<file path="src/rtl/display_ctrl.sv">
// Registered front-panel driver: N-digit seven-segment bank plus RGB LED,
// with timed OPEN message (done pulse) and blinking CALL 911 alarm.

module ssdec (
  input  logic [3:0] code,
  input  logic       enable,
  output logic [7:0] segs
);
  always_comb begin
    segs = '0;
    if (enable) begin
      case (code)
        4'h0: segs = 8'h3F;
        4'h1: segs = 8'h06;
        4'h2: segs = 8'h5B;
        4'h3: segs = 8'h4F;
        4'h4: segs = 8'h66;
        4'h5: segs = 8'h6D;
        4'h6: segs = 8'h7D;
        4'h7: segs = 8'h07;
        4'h8: segs = 8'h7F;
        4'h9: segs = 8'h6F;
        4'hA: segs = 8'h77;
        4'hB: segs = 8'h7C;
        4'hC: segs = 8'h39;
        4'hD: segs = 8'h5E;
        4'hE: segs = 8'h79;
        default: segs = 8'h71;
      endcase
    end
  end
endmodule

module display_ctrl #(
  parameter int unsigned NUM_DIGITS = 8,
  parameter int unsigned BLINK_DIV  = 50,
  parameter int unsigned OPEN_HOLD  = 200,
  localparam int unsigned CW        = $clog2(NUM_DIGITS + 1)
) (
  input  logic                    clk,
  input  logic                    n_rst,
  input  logic [1:0]              mode,
  input  logic [CW-1:0]           entry_cnt,
  input  logic [4*NUM_DIGITS-1:0] seq,
  output logic [8*NUM_DIGITS-1:0] ss,
  output logic                    red,
  output logic                    green,
  output logic                    blue,
  output logic                    open_done
);
  typedef enum logic [1:0] {
    S_ENTRY = 2'd0,
    S_OPEN  = 2'd1,
    S_ALARM = 2'd2,
    S_INIT  = 2'd3
  } state_t;

  localparam int unsigned HW = $clog2(OPEN_HOLD + 1);
  localparam int unsigned BW = $clog2(BLINK_DIV + 1);
  localparam logic [7:0] DASH = 8'h80;
  // Texts padded to 16 characters, rightmost character in the low byte.
  localparam logic [127:0] OPEN_TXT = 128'h3F737954;
  localparam logic [127:0] CALL_TXT = 128'h39773838006F0606;

  state_t              st, st_nx;
  logic [HW-1:0]       hold_cnt, hold_nx;
  logic [BW-1:0]       blink_cnt, blink_nx;
  logic                phase, phase_nx;
  logic                chg, done_nx, green_nx, blue_nx;
  logic [8*NUM_DIGITS-1:0] ss_nx;
  logic [7:0]          dec [NUM_DIGITS];

  for (genvar g = 0; g < NUM_DIGITS; g++) begin : g_dec
    ssdec u_dec (
      .code  (seq[4*g +: 4]),
      .enable(1'b1),
      .segs  (dec[g])
    );
  end

  // Outputs are computed from the post-edge counter values so every
  // input change is visible exactly one cycle later.
  always_comb begin
    st_nx    = state_t'(mode);
    chg      = (st_nx != st);
    hold_nx  = '0;
    blink_nx = '0;
    phase_nx = 1'b0;
    done_nx  = 1'b0;
    green_nx = 1'b0;
    blue_nx  = 1'b0;
    ss_nx    = '0;
    case (st_nx)
      S_INIT: begin
        for (int unsigned i = 0; i < NUM_DIGITS; i++) ss_nx[8*i +: 8] = dec[i];
      end
      S_ENTRY: begin
        for (int unsigned i = 0; i < NUM_DIGITS; i++)
          ss_nx[8*i +: 8] = (i < 32'(entry_cnt)) ? dec[i] : DASH;
      end
      S_OPEN: begin
        green_nx = 1'b1;
        if (chg) begin
          done_nx = (OPEN_HOLD == 1);
        end else if (hold_cnt != HW'(OPEN_HOLD - 1)) begin
          hold_nx = hold_cnt + HW'(1);
          done_nx = (hold_nx == HW'(OPEN_HOLD - 1));
        end else begin
          hold_nx = hold_cnt;
        end
        for (int unsigned i = 0; i < NUM_DIGITS; i++) ss_nx[8*i +: 8] = OPEN_TXT[8*i +: 8];
      end
      default: begin
        if (!chg) begin
          if (blink_cnt == BW'(BLINK_DIV - 1)) begin
            blink_nx = '0;
            phase_nx = ~phase;
          end else begin
            blink_nx = blink_cnt + BW'(1);
            phase_nx = phase;
          end
        end
        blue_nx = phase_nx;
        if (phase_nx)
          for (int unsigned i = 0; i < NUM_DIGITS; i++) ss_nx[8*i +: 8] = CALL_TXT[8*i +: 8];
      end
    endcase
  end

  always_ff @(posedge clk) begin
    if (!n_rst) begin
      st        <= S_INIT;
      hold_cnt  <= '0;
      blink_cnt <= '0;
      phase     <= 1'b0;
      ss        <= '0;
      red       <= 1'b0;
      green     <= 1'b0;
      blue      <= 1'b0;
      open_done <= 1'b0;
    end else begin
      st        <= st_nx;
      hold_cnt  <= hold_nx;
      blink_cnt <= blink_nx;
      phase     <= phase_nx;
      ss        <= ss_nx;
      red       <= 1'b0;
      green     <= green_nx;
      blue      <= blue_nx;
      open_done <= done_nx;
    end
  end
endmodule

</file>
<file path="config.mk">
export PLATFORM = asap7
export DESIGN_NAME = display_ctrl
export DESIGN_NICKNAME = d
export VERILOG_FILES = /design/src/rtl/display_ctrl.sv
export SDC_FILE = /design/constraint.sdc
export NUM_CORES = 1
export LEC_CHECK = 0
export ABC_AREA = 1
export BUFFER_PORTS_ARGS = -buffer_cell BUFx4_ASAP7_75t_R
export CAP_MARGIN = 10
export CELL_PAD_IN_SITES_DETAIL_PLACEMENT = 1
export CELL_PAD_IN_SITES_GLOBAL_PLACEMENT = 2
export CORE_AREA = 1 1 15.4 15.6
export CORNER = TC
export DETAILED_ROUTE_END_ITERATION = 8
export DIE_AREA = 0 0 16.4 16.6
export PLACE_DENSITY = 0.86
export SLEW_MARGIN = 10
export SYNTH_ARGS = -nofsm -noshare
export SYNTH_HDL_FRONTEND = slang
export SYNTH_SLANG_ARGS = --single-unit
</file>
<file path="constraint.sdc">
# times in ps, capacitances in fF
create_clock -name clk -period 251 [get_ports clk]
set_input_delay 25.1 -clock clk [delete_from_list [all_inputs] [get_ports clk]]
set_output_delay 25.1 -clock clk [all_outputs]
set_load 5 [all_outputs]
</file>
* After elaboration in Yosys (flattened, before gate mapping)
Memories as Yosys holds them, arrays and structs flattened. Cells that the tools add are included.
Word-level totals: flip-flop bits (word level) 83, bits in latches 0, bits in writable memories 0, bits in read-only memories 896, output and inout bits 68, word-level logic and storage cells 55, memories kept 8
Memory list:
- (name not given) | words 16, bits a word 7, read ports 1, clocked after Yosys merged registers in 0, write ports 0, RTL line 12 | case (code)
- (name not given) | words 16, bits a word 7, read ports 1, clocked after Yosys merged registers in 0, write ports 0, RTL line 12
- (name not given) | words 16, bits a word 7, read ports 1, clocked after Yosys merged registers in 0, write ports 0, RTL line 12
- (name not given) | words 16, bits a word 7, read ports 1, clocked after Yosys merged registers in 0, write ports 0, RTL line 12
- (name not given) | words 16, bits a word 7, read ports 1, clocked after Yosys merged registers in 0, write ports 0, RTL line 12
- (name not given) | words 16, bits a word 7, read ports 1, clocked after Yosys merged registers in 0, write ports 0, RTL line 12
- 2 more memories
Operators by class: $add $sub $neg 2, multipliers 0, div/mod/pow operators 0, order comparisons 8, eq/ne operators 6, shift-type cells 0, mux-type cells 14, bitwise gates (word level) 4, reduce and logical (&&, ||, !) cells 6
Operators with widths (count):
- 64-bit case mux with 3 select lines | 1
- 8-bit 2-to-1 mux | 8
- 62-bit 2-to-1 mux | 1
- 3-bit by 4-bit less-than comparator with 1-bit output, first input constant | 4
- 8-bit by 1-bit adder with 8-bit output, second input constant | 1
- 8-bit equality test, second input constant | 1
- 1-bit by 4-bit less-than comparator with 1-bit output, first input constant | 2
- 2-bit by 4-bit less-than comparator with 1-bit output, first input constant | 2
- 8-bit inequality test, second input constant | 1
- 4-bit OR reduction | 2
- 6-bit by 1-bit adder with 6-bit output, second input constant | 1
- 6-bit equality test, second input constant | 1
- 3-bit OR reduction | 2
- 6-bit OR reduction | 1
- 1-bit 2-to-1 mux | 4
- 1-bit NOT | 4
- 2-bit by 1-bit equality test with 1-bit output, second input constant | 1
- 2-bit equality test, second input constant | 1
- 2-bit logical NOT | 1
- 2-bit inequality test | 1

* Longest topological paths before layout
Gate-level depths: netlist (run 1).
word-level depth 6, mapped depth 9, mapped depth without buffers 8

* Cells and area by module
A second synthesis (run 1) with hierarchy kept.
Unflattened totals: cells, all modules 771, area total of the unflattened synthesis 91.402 um^2
By module, submodules not included:
- display_ctrl | times used 1, cells each 389, area each 50.505 um^2, seq. area each 24.203 um^2
- ssdec at g_dec[1].u_dec ... | times used 4, cells each 48, area each 5.249 um^2, seq. area each 0.000 um^2
- ssdec at g_dec[0].u_dec ... | times used 2, cells each 48, area each 5.016 um^2, seq. area each 0.000 um^2
- ssdec at g_dec[3].u_dec | times used 1, cells each 47, area each 5.103 um^2, seq. area each 0.000 um^2
- ssdec at g_dec[2].u_dec | times used 1, cells each 47, area each 4.768 um^2, seq. area each 0.000 um^2

* Worst setup path before layout (run 1)
No wires, ideal clock.
kind flip-flop to flip-flop, start point reg blink_cnt[0], end point reg ss[44], library setup time 20.3 ps, arrival time 220.1 ps, required time 230.7 ps, slack 10.6 ps, cell stages (with the launch flop) 8, path buffers 1, clock period less this slack 240.4 ps, cells stage by stage DFFHQNx1 > INVx1 > AND4x1 > NAND2x1 > NOR2x1 > OAI21x1 > BUFx6f > NAND2x2
On the way: word-level cells in the longest chain between the ends 6
RTL lines:
- start: declaration | RTL line 67 | logic [BW-1:0] blink_cnt, blink_nx;
- start signal: assignment | RTL line 144 | blink_cnt <= blink_nx;
- 6-bit equality test | RTL line 115 | if (blink_cnt == BW'(BLINK_DIV - 1)) begin
- 1-bit 2-to-1 mux | RTL line 115
- 1-bit 2-to-1 mux | RTL line 114 | if (!chg) begin
- 1-bit 2-to-1 mux | RTL line 93 | case (st_nx)
- 62-bit 2-to-1 mux | RTL line 124 | if (phase_nx)
- 64-bit case mux with 3 select lines | RTL line 93
- end signal: assignment | RTL line 146 | ss <= ss_nx;
- end: declaration | RTL line 45 | output logic [8*NUM_DIGITS-1:0] ss,
No other way between the ends. The select of a mux whose other input is x is not followed. A chain may end at the register's enable or synchronous reset.

* Worst setup path in the final report (run 1)
start point reg hold_cnt[1], end point reg open_done
On the way: word-level cells in the longest chain between the ends 3, elaborated cells between the ends (all ways) 5, those cells by class add/sub (1); eq/ne (2); bitwise (1); reduce/logical (1)
RTL lines:
- start: declaration | RTL line 66 | logic [HW-1:0] hold_cnt, hold_nx;
- start signal: assignment | RTL line 143 | hold_cnt <= hold_nx;
- branches (longest 3 deep; another with 8-bit by 1-bit adder with 8-bit output)
- end signal: assignment | RTL line 150 | open_done <= done_nx;
- end: declaration | RTL line 49 | output logic open_done
Several ways; the timed one is not identified.

==> out/metrics.cfg, run 1 <==
[sta]
fin_setup_tns_ps=0
setup_violations=0
finalCritPeriodShare_pct=93.4
hold_viol=0
rsz0062_at_grt=no
drv_slew=0
worstMarginPinSlew_ps=78.8
slew_headroom_pct=75.4
fmax_mhz=4260
skew_ps=4.22
layout_min_cycle_time_ps=234

[finish]
nNetsFinal=777
diodes=0
drive_gt1_share_pct=32.9
area_growth_pct=25.6
final_cell_area_sq_um=86.3
finish.utilization_pct=42.0
n_fill_cell=1342

[synth]
syn_nets=644
syn-cell-area_sq_um=68.7
synth.distinct_cells=37
synth_seq_area_share_pct=35.2
synthCells=604
syn_area_per_cell_sq_um=0.114
synth_warnings=1
ys_ff_latch=83

[floorplan]
die_width_um=16.4
dieArea_sq_um=272
core_sq_um=206
ios=108
die_y_um=16.6
start_util_pct=33.4
fp-row-count=53

[clocking]
h-tree-depth=3
cts_tree=built
insertion_delay_ps=67
cts_root_buffer=BUFx4
clockBufferDepth=2
cts_resized=0
path_clk_slew_ps=30
clkSinkCount=83
numCtsBuffers=9

[pwr]
p_comb_share_pct=25.3
p_sw_mw=0.298
power.internal_mw=0.643
switching_share_pct=31.7
power.leakage_nw=77.1
irDropWorstVdd_uv=3340
seqPwrFrac_pct=44.3
p_total_mw=0.941
p_clk_share_pct=30.4
power_density_mw_per_mm2=10900

[drt]
vias=5127
dr.pass1.iters=4
final_antenna_net_count=0
wire_per_inst_um=1.73
drt_iter0_markers=100
wirelength_um=1470
drc=0
via_per_inst=6.05

[critical_path]
crit_required_ps=308
cp_max_fo=4
arrival_ps=292
start_kind=register
cp-end-kind=register
worstPathCellList=NOR2x1 -> NAND3x1 -> NOR3x1 -> XOR2x2 -> NOR3x1
crit_slowest_cell=DFFHQNx1
worstSetupPathType=register to register
path_common_cell=NOR3x1
critPathMaxStageDelay_ps=70

[global_route]
grt_pass1_vias=5156
grt_max_degree=17
grtUsageTotal_pct=6.75
grt_pass1_wl_um=2390
grt_overflow=0

[worst_hold_path]
hp-class=primary input to register

[placed_design]
io_buffers=106
gp_congestion=0.570
dp_hpwl_um=1210
placed_area_sq_um=82.2

[run_status]
status=finished, final reports clean

[flow_run]
cap_violations=0

-- cells by family (layout without fill, tap and decap cells) --
| group | Yosys count | count (layout) | share of synthesized area (%) |
|---|---|---|---|
| AOI/OAI and AO/OA | 179 | 179 | 26.9 |
| and+or+nand+nor | 179 | 179 | 24.8 |
| buffers and inverters | 153 | 291 | 11.0 |
| DFF | 83 | 83 | 35.2 |
| xor gates and xnor gates | 9 | 9 | 2.10 |
| other | 1 | 1 | 0.0637 |
-- layout make-up --
cell class                 instances  area (sq um)  share of cell area, %
clock buffer                      11          1.47                   1.71
clock inverter                     5          1.21                   1.40
inverter                         142          6.42                   7.43
multi-input combinational        367          36.9                   42.8
sequential                        83          24.2                   28.0
tap                              106          3.09                   3.58
tie                                1        0.0437                 0.0507
timing repair buffer             133          12.9                   15.0
-- synth_stat cells, drive strengths merged --
| library cell | n | share of area [%] |
|---|---|---|
| OR2 | 1 | 0.13 |
| OA211 | 6 | 1.0 |
| AOI21 | 22 | 3.7 |
| AND3 | 22 | 2.8 |
| NAND3 | 6 | 1.4 |
| INV | 142 | 9.3 |
| OA21 | 28 | 4.2 |
| AND5 | 1 | 0.17 |
| XOR2 | 4 | 0.93 |
| NAND2 | 43 | 6.1 |
| OAI22 | 3 | 0.64 |
| NOR2 | 47 | 6.0 |
| AO21 | 78 | 9.9 |
| AO22 | 1 | 0.19 |
| AOI22 | 1 | 0.21 |
| AND2 | 34 | 4.4 |
| AOI211 | 2 | 0.51 |
| BUF | 11 | 1.6 |
| NOR3 | 5 | 1.2 |
| OR4 | 1 | 0.15 |
| XNOR2 | 5 | 1.2 |
| OA22 | 1 | 0.21 |
| OAI21 | 34 | 5.8 |
| AND4 | 2 | 0.30 |
| TIELO | 1 | 0.064 |
| AO32 | 3 | 0.51 |
| DFFHQN | 83 | 35 |
| OR3 | 17 | 2.2 |
-- layer usage --
layer,GRT usage (%),vias up,wire length (um)
M7,0,-,0
M6,0,0,0
M5,2.48,2,57
M4,2.34,64,101
M3,13.9,191,742
M2,14.1,2686,569
M1,-,2184,-
-- power by group through the flow --
stage                     clock network [mW]  registers [mW]  logic, mW
after floorplan                            0           0.432      0.166
after global placement                     0           0.434      0.232
after detailed placement                   0           0.434      0.234
after CTS                              0.291           0.417      0.239
after global routing                   0.303           0.418      0.250
final                                  0.286           0.417      0.238
-- worst max-delay path: cells and delay by family (launching register included) --
kind / cells / cell delay [ps]
xor gates and xnor gates: 1 / 39
DFF: 1 / 70
and+or+nand+nor: 4 / 115
-- registers in the layout (all words and copies together), names as in the netlist --
register and count:
blink_cnt 6, open_done 1, st 2, green 1, hold_cnt 8, phase 1, ss 64
-- cell usage in the layout, fill, tap and decap left out, types with 2 or more instances in the layout --
| cell type | n |
|---|---|
| INVx1 | 134 |
| BUFx4 | 115 |
| DFFHQNx1 | 83 |
| AO21x1 | 78 |
| NOR2x1 | 47 |
| NAND2x1 | 36 |
| OAI21x1 | 34 |
| AND2x2 | 33 |
| OA21x2 | 28 |
| AND3x1 | 22 |
| AOI21x1 | 22 |
| BUFx2 | 20 |
| OR3x1 | 16 |
| NAND2x2 | 7 |
| NAND3x1 | 6 |
| OA211x2 | 6 |
| BUFx3 | 6 |
| INVx2 | 5 |
| XNOR2x2 | 5 |
| NOR3x1 | 5 |
| XOR2x2 | 4 |
| OAI22x1 | 3 |
| AO32x1 | 3 |
| INVx5 | 2 |
| AND4x1 | 2 |
| AOI211x1 | 2 |
| CKINVDCx5p33 | 2 |
-- metrics by stage --
| step | std cells | worst slack (ps) | hold slack [ps] |
|---|---|---|---|
| after floorplan | 604 | 10.6 | 28.1 |
| after global placement | 812 | 20.1 | 57.0 |
| after detailed placement | 812 | 13.6 | 56.9 |
| after CTS | 847 | 14.2 | 0.777 |
| after global routing | 848 | 3.72 | 0.834 |
| final | 848 | 16.5 | 3.18 |
-- repair_timing --
action | CTS | global route
setup buffers | 0 | 0
hold endpoints to repair | 25 | 1
hold buffers | 19 | 1
-- final timing paths --
check / from / end / slack (ps) / cells after the start
min: seq[26] / ss[48]$_SDFF_PN0_ / 3 / 4
max reg2reg: hold_cnt[1]$_SDFFE_PP0P_ / open_done$_SDFF_PP0_ / 17 / 5
min reg2reg: hold_cnt[0]$_SDFFE_PP0P_ / hold_cnt[0]$_SDFFE_PP0P_ / 74 / 2
max: hold_cnt[1]$_SDFFE_PP0P_ / open_done$_SDFF_PP0_ / 17 / 5
Note: power is estimated with default switching activity, not from simulation.
==> inputs of run 2 (changes only) <==
- ABC_AREA: 1 -> default
- CORE_AREA: 1 1 15.4 15.6 -> 1 1 15.3 15.5
- DIE_AREA: 0 0 16.4 16.6 -> 0 0 16.3 16.5
==> out/metrics.cfg, run 2 <==
[floorplan]
ios=108  ; unchanged
start_util_pct=33.4  ; -0.047 points
die_width_um=16.3  ; -0.61%
dieArea_sq_um=269  ; -1.2%
fp-row-count=53  ; unchanged
core_sq_um=204  ; -0.75%
die_y_um=16.5  ; -0.60%

[critical_path]
crit_end=ss[48]$_SDFF_PN0_
r2r-start=blink_cnt[1]$_SDFF_PP0_
startpoint=blink_cnt[1]$_SDFF_PP0_
cp_max_fo=25  ; +21
worstSetupPathType=register to register
start_kind=register
r2r_slack_ps=10  ; -6 ps
reg2regPathDepth=5  ; unchanged
cp-end-kind=register
arrival_ps=295  ; +3 ps
rr_endpoint=ss[48]$_SDFF_PN0_
crit_required_ps=305  ; -3 ps

[sta]
worst_slack_ps=10.5  ; -6.06 ps
skew_ps=4.38  ; +0.167 ps
fin_hold_ws_ps=5.83  ; +2.64 ps
hold_viol=0  ; unchanged
drv_slew=0  ; unchanged
layout_min_cycle_time_ps=241  ; +6.06 ps
fmax_mhz=4160  ; -2.5%
finalCritPeriodShare_pct=95.8  ; +2.4 points
setup_violations=0  ; unchanged
rsz0062_at_grt=no
slew_headroom_pct=80.4  ; +5.0 points
fin_setup_tns_ps=0  ; unchanged
worstMarginPinSlew_ps=62.6  ; -16.2 ps

[pwr]
seqPwrFrac_pct=44.3  ; about the same
power.internal_mw=0.669  ; +4.0%
p_total_mw=0.950  ; +0.99%
p_sw_mw=0.281  ; -5.5%
irDropWorstVdd_uv=2940  ; -12%
power.leakage_nw=79.2  ; +2.6%
power_density_mw_per_mm2=11400  ; +4.2%
p_comb_share_pct=26.0  ; +0.7 points
switching_share_pct=29.6  ; -2.0 points
p_clk_share_pct=29.7  ; -0.7 points

[finish]
final_cell_mix=INVx1 (127), BUFx4 (115), DFFHQNx1 (83)
nNetsFinal=752  ; -3.2%
area_growth_pct=22.8
finish.utilization_pct=41.0  ; -1.0 points
final_cell_count_no_fill=823  ; -2.9%
final_common_cell=INVx1
largest_reg_flops=64  ; unchanged
drive_gt1_share_pct=43.2  ; +10 points
top_register=ss
final_cell_area_sq_um=83.6  ; -3.1%
diodes=0  ; unchanged
largestRegisters=ss (64), hold_cnt (8), blink_cnt (6)

[worst_hold_path]
hp-class=primary input to register

[drt]
vias=5207  ; +1.6%
wire_per_inst_um=1.78  ; +2.7%
dr.pass1.iters=3  ; -1
final_antenna_net_count=0  ; unchanged
drc=0  ; unchanged
drt_iter0_markers=128  ; +28%
via_per_inst=6.33  ; +4.6%
wirelength_um=1470  ; -0.34%

[synth]
synthCells=599  ; -0.83%
synthTopCellsByArea=DFFHQNx1 (36%), INVx1 (8.2%), OA21x2 (6.6%)
async_flop_share_pct=0  ; unchanged
synth_ff_type=DFFHQNx1
ys_ff_latch=83  ; unchanged
syn-cell-area_sq_um=68.1  ; -0.89%
syn_area_per_cell_sq_um=0.114  ; about the same
synth_warnings=1  ; unchanged
yosys.area.top_type=DFFHQNx1
yosysMostFrequentCell=INVx1
synth_seq_area_share_pct=35.5  ; +0.32 points
syn_nets=639  ; -0.78%
synth_top_area_share_pct=35.5  ; +0.32 points
synth.distinct_cells=35  ; -5.4%
yosys-top-cells-count=INVx1 (127), DFFHQNx1 (83), AO21x1 (50)

[global_route]
grtUsageTotal_pct=6.66  ; -0.094 points
grt_overflow=0  ; unchanged
grt_max_degree=26  ; +9
grt_pass1_vias=5188  ; +0.62%
grt_pass1_wl_um=2340  ; -2.1%

[placed_design]
gp_congestion=0.541  ; -5.0%
preCtsSetupSlack_ps=8.81  ; -4.79 ps
io_buffers=106  ; unchanged
dp_hpwl_um=1140  ; -5.9%
placed_area_sq_um=79.8  ; -2.9%
post-place-cells=783  ; -3.6%

[clocking]
numCtsBuffers=9  ; unchanged
path_clk_slew_ps=28  ; -2 ps
insertion_delay_ps=66  ; about the same
clkSinkCount=83  ; unchanged
h-tree-depth=3  ; unchanged
cts_root_buffer=BUFx4
clockBufferDepth=2  ; unchanged
cts_tree=built
cts_resized=0  ; unchanged

[run_status]
status=finished, final reports clean

[flow_run]
cap_violations=0  ; unchanged

[run 2: how the worst min path moves through the flow]
stage | startpoint | to | cells after the start
after CTS | entry_cnt[2] | ss[23]$_SDFF_PN0_ | 3
after floorplan | entry_cnt[0] | ss[23]$_SDFF_PN0_ | 1
after global routing | entry_cnt[0] | ss[7]$_SDFF_PN0_ | 4
after detailed placement | n_rst | st[0]$_SDFF_PN1_ | 2
final | entry_cnt[0] | ss[7]$_SDFF_PN0_ | 4
after global placement | n_rst | st[0]$_SDFF_PN1_ | 2
[run 2: repair_timing]
action	4_1_cts	5_1_grt
hold endpoints to repair	15	5
setup buffers	0	1
setup endpoints to repair	0	19
hold buffers	18	5
[run 2: kinds of logic (layout without fill, tap and decap cells)]
logic type / after synthesis / in the layout / share of synthesized area, %
compound gates: 157 / 157 / 24.0
xor+xnor: 14 / 14 / 3.32
fa+ha+maj: 8 / 8 / 1.54
buf+inv: 165 / 283 / 12.7
flops: 83 / 83 / 35.5
other cells: 1 / 1 / 0.0642
simple gates: 171 / 171 / 22.8
[run 2: area by class of cell]
type	instances	area [sq um]
clock buffers	11	1.56
clock inverters	5	0.496
fillers	1362	120
inverters	127	5.55
multi-input cells	350	35.2
flip-flops and latches	83	24.2
well taps	106	3.09
tie cells	1	0.0437
repair buffers	140	13.5
[run 2: power by group through the flow]
| stage | combinational (mW) | sequential, mW | clock (mW) |
|---|---|---|---|
| final | 0.247 | 0.421 | 0.282 |
| after global routing | 0.258 | 0.422 | 0.300 |
| after CTS | 0.247 | 0.421 | 0.288 |
| after detailed placement | 0.242 | 0.438 | 0 |
| after global placement | 0.239 | 0.438 | 0 |
| after floorplan | 0.179 | 0.437 | 0 |
[run 2: routing by layer]
layer / share of wire [%] / up-vias / wire [um] / track usage [%]
M1: - / 2189 / - / -
M2: 39 / 2745 / 577 / 13.8
M3: 49 / 198 / 712 / 13.6
M4: 6.3 / 75 / 92 / 2.01
M5: 5.7 / 0 / 83 / 3.02
M6: 0 / 0 / 0 / 0
M7: 0 / - / 0 / 0
[run 2: worst max-delay path, cell delays in order (launching register included)]
cell      delay, ps
DFFHQNx1         62
NAND2x1          11
OR5x1            59
XNOR2x1          21
AND2x4           37
OR2x2            31
==> inputs of run 3 (changes only) <==
- CELL_PAD_IN_SITES_DETAIL_PLACEMENT: 1 -> 2
==> out/metrics.cfg, run 3 (synthesized netlist as in run 2, its figures left out) <==
[drt]
via_per_inst=6.43  ; +1.6%
drt_iter0_markers=110  ; -14%
vias=5224  ; +0.33%
final_antenna_net_count=0  ; unchanged
drc=0  ; unchanged
wirelength_um=1560  ; +6.6%
dr.pass1.iters=3  ; unchanged
wire_per_inst_um=1.92  ; +7.9%

[finish]
final_cell_mix=INVx1 (127), BUFx4 (115), DFFHQNx1 (83)
nNetsFinal=742  ; -1.3%
diodes=0  ; unchanged
largestRegisters=ss (64), hold_cnt (8), blink_cnt (6)
largest_reg_flops=64  ; unchanged
final_common_cell=INVx1
top_register=ss
drive_gt1_share_pct=42.4  ; -0.80 points
final_cell_area_sq_um=82.8  ; -0.92%
area_growth_pct=21.7

[clocking]
clockBufferDepth=2  ; unchanged
insertion_delay_ps=65  ; about the same
path_clk_slew_ps=25  ; -3 ps
clkSinkCount=83  ; unchanged
cts_root_buffer=BUFx4
cts_tree=built
numCtsBuffers=9  ; unchanged
h-tree-depth=3  ; unchanged

[pwr]
p_total_mw=0.944  ; -0.69%
p_clk_share_pct=29.4  ; -0.3 points
power.internal_mw=0.676  ; +1.1%
irDropWorstVdd_uv=3770  ; +28%
p_comb_share_pct=26.0  ; about the same
p_sw_mw=0.267  ; -5.0%
power_density_mw_per_mm2=11400  ; +0.23%
power.leakage_nw=78.4  ; -1.0%
switching_share_pct=28.3  ; -1.3 points
seqPwrFrac_pct=44.7  ; +0.4 points

[placed_design]
io_buffers=106  ; unchanged
placed_area_sq_um=79.8  ; unchanged
preCtsSetupSlack_ps=7.29  ; -1.52 ps
gp_congestion=0.541  ; unchanged
dp_hpwl_um=1240  ; +8.6%

[critical_path]
worstSetupPathType=register to register
worstPathCellList=NAND2x1 -> OR5x1 -> XNOR2x1 -> AND2x4 -> OR3x1
crit_required_ps=310  ; +5 ps
path_delay_family=simple AND/OR/NAND/NOR gates
path_buf_inv=0  ; unchanged
cp_max_fo=25  ; unchanged
arrival_ps=302  ; +8 ps
critPathMaxStageDelay_ps=62  ; about the same
crit_slowest_cell=DFFHQNx1
cp-end-kind=register
start_kind=register

[sta]
skew_ps=4.74  ; +0.355 ps
rsz0062_at_grt=no
finalCritPeriodShare_pct=97.1  ; +1.3 points
hold_viol=0  ; unchanged
layout_min_cycle_time_ps=244  ; +3.27 ps
setup_violations=0  ; unchanged
worstMarginPinSlew_ps=64.1  ; +1.43 ps
slew_headroom_pct=80.0  ; -0.45 points
fin_setup_tns_ps=0  ; unchanged
drv_slew=0  ; unchanged
fmax_mhz=4100  ; -1.3%
worst_slack_ps=7.19  ; -3.27 ps

[worst_hold_path]
hp-class=primary input to register

[global_route]
grt_max_degree=26  ; unchanged
grt_pass1_vias=5384  ; +3.8%
grt_pass1_wl_um=2520  ; +7.6%
grt_overflow=0  ; unchanged
grtUsageTotal_pct=7.13  ; +0.47 points

[floorplan]
ios=108  ; unchanged
die_width_um=16.3  ; unchanged
core_sq_um=204  ; unchanged
start_util_pct=33.4  ; unchanged
die_y_um=16.5  ; unchanged
fp-row-count=53  ; unchanged
dieArea_sq_um=269  ; unchanged

[run_status]
status=finished, final reports clean

[flow_run]
cap_violations=0  ; unchanged

run 3: changes by cell type in the layout (fill, tap and decap cells not counted), sizes merged:
cell / delta
BUF: -7
INV: -3
run 3: tightest hold or removal path, cell delays in order:
cell and delay [ps]:
BUFx4 25, AOI22x1 10, AO21x2 23
run 3: final cells by class:
type	instances	area, sq um
tie cells	1	0.0437
well taps	106	3.09
clock inverters	2	0.146
multi-input cells	350	35.2
inverters	127	5.55
repair buffers	130	12.7
flip-flops and latches	83	24.2
clock buffers	14	1.87
fillers	1313	121
run 3: repair_timing:
action,4_1_cts,5_1_grt
gates resized for setup,0,0
hold endpoints to repair,7,3
endpoints found under the setup margin,0,14
setup buffers,0,1
hold buffers,10,3
run 3: per-layer routing:
layer  GRT usage [%]  share of wire, %  wire length [um]
M5              2.43               4.9                77
M4              2.05               5.4                85
M6                 0                 0                 0
M3              15.1                50               778
M2              15.0                40               619
M7                 0                 0                 0
run 3: power by group through the flow:
stage                     logic [mW]  registers [mW]  clock network, mW
after global routing           0.256           0.423              0.293
after detailed placement       0.243           0.438                  0
after CTS                      0.246           0.422              0.281
final                          0.245           0.422              0.277
after floorplan                0.179           0.437                  0
after global placement         0.239           0.438                  0
run 3: worst paths after layout:
check | from | end | cells past startpoint | slack (ps)
worst max-delay path | blink_cnt[2]$_SDFF_PP0_ | ss[22]$_SDFF_PN0_ | 5 | 7
worst min-delay path | seq[1] | ss[1]$_SDFF_PN0_ | 3 | 4
worst max register to register | blink_cnt[2]$_SDFF_PP0_ | ss[22]$_SDFF_PN0_ | 5 | 7
worst min register to register | blink_cnt[4]$_SDFF_PP0_ | blink_cnt[4]$_SDFF_PP0_ | 2 | 70
run 3: stage by stage:
stage | hold WS [ps] | util [%] | std cells
after global placement | 53.9 | 39.1 | 783
after detailed placement | 54.8 | 39.1 | 783
after global routing | 0.0985 | 40.6 | 813
final | 3.87 | 40.6 | 813
after floorplan | 28.5 | - | 599
after CTS | 0.363 | 40.5 | 809
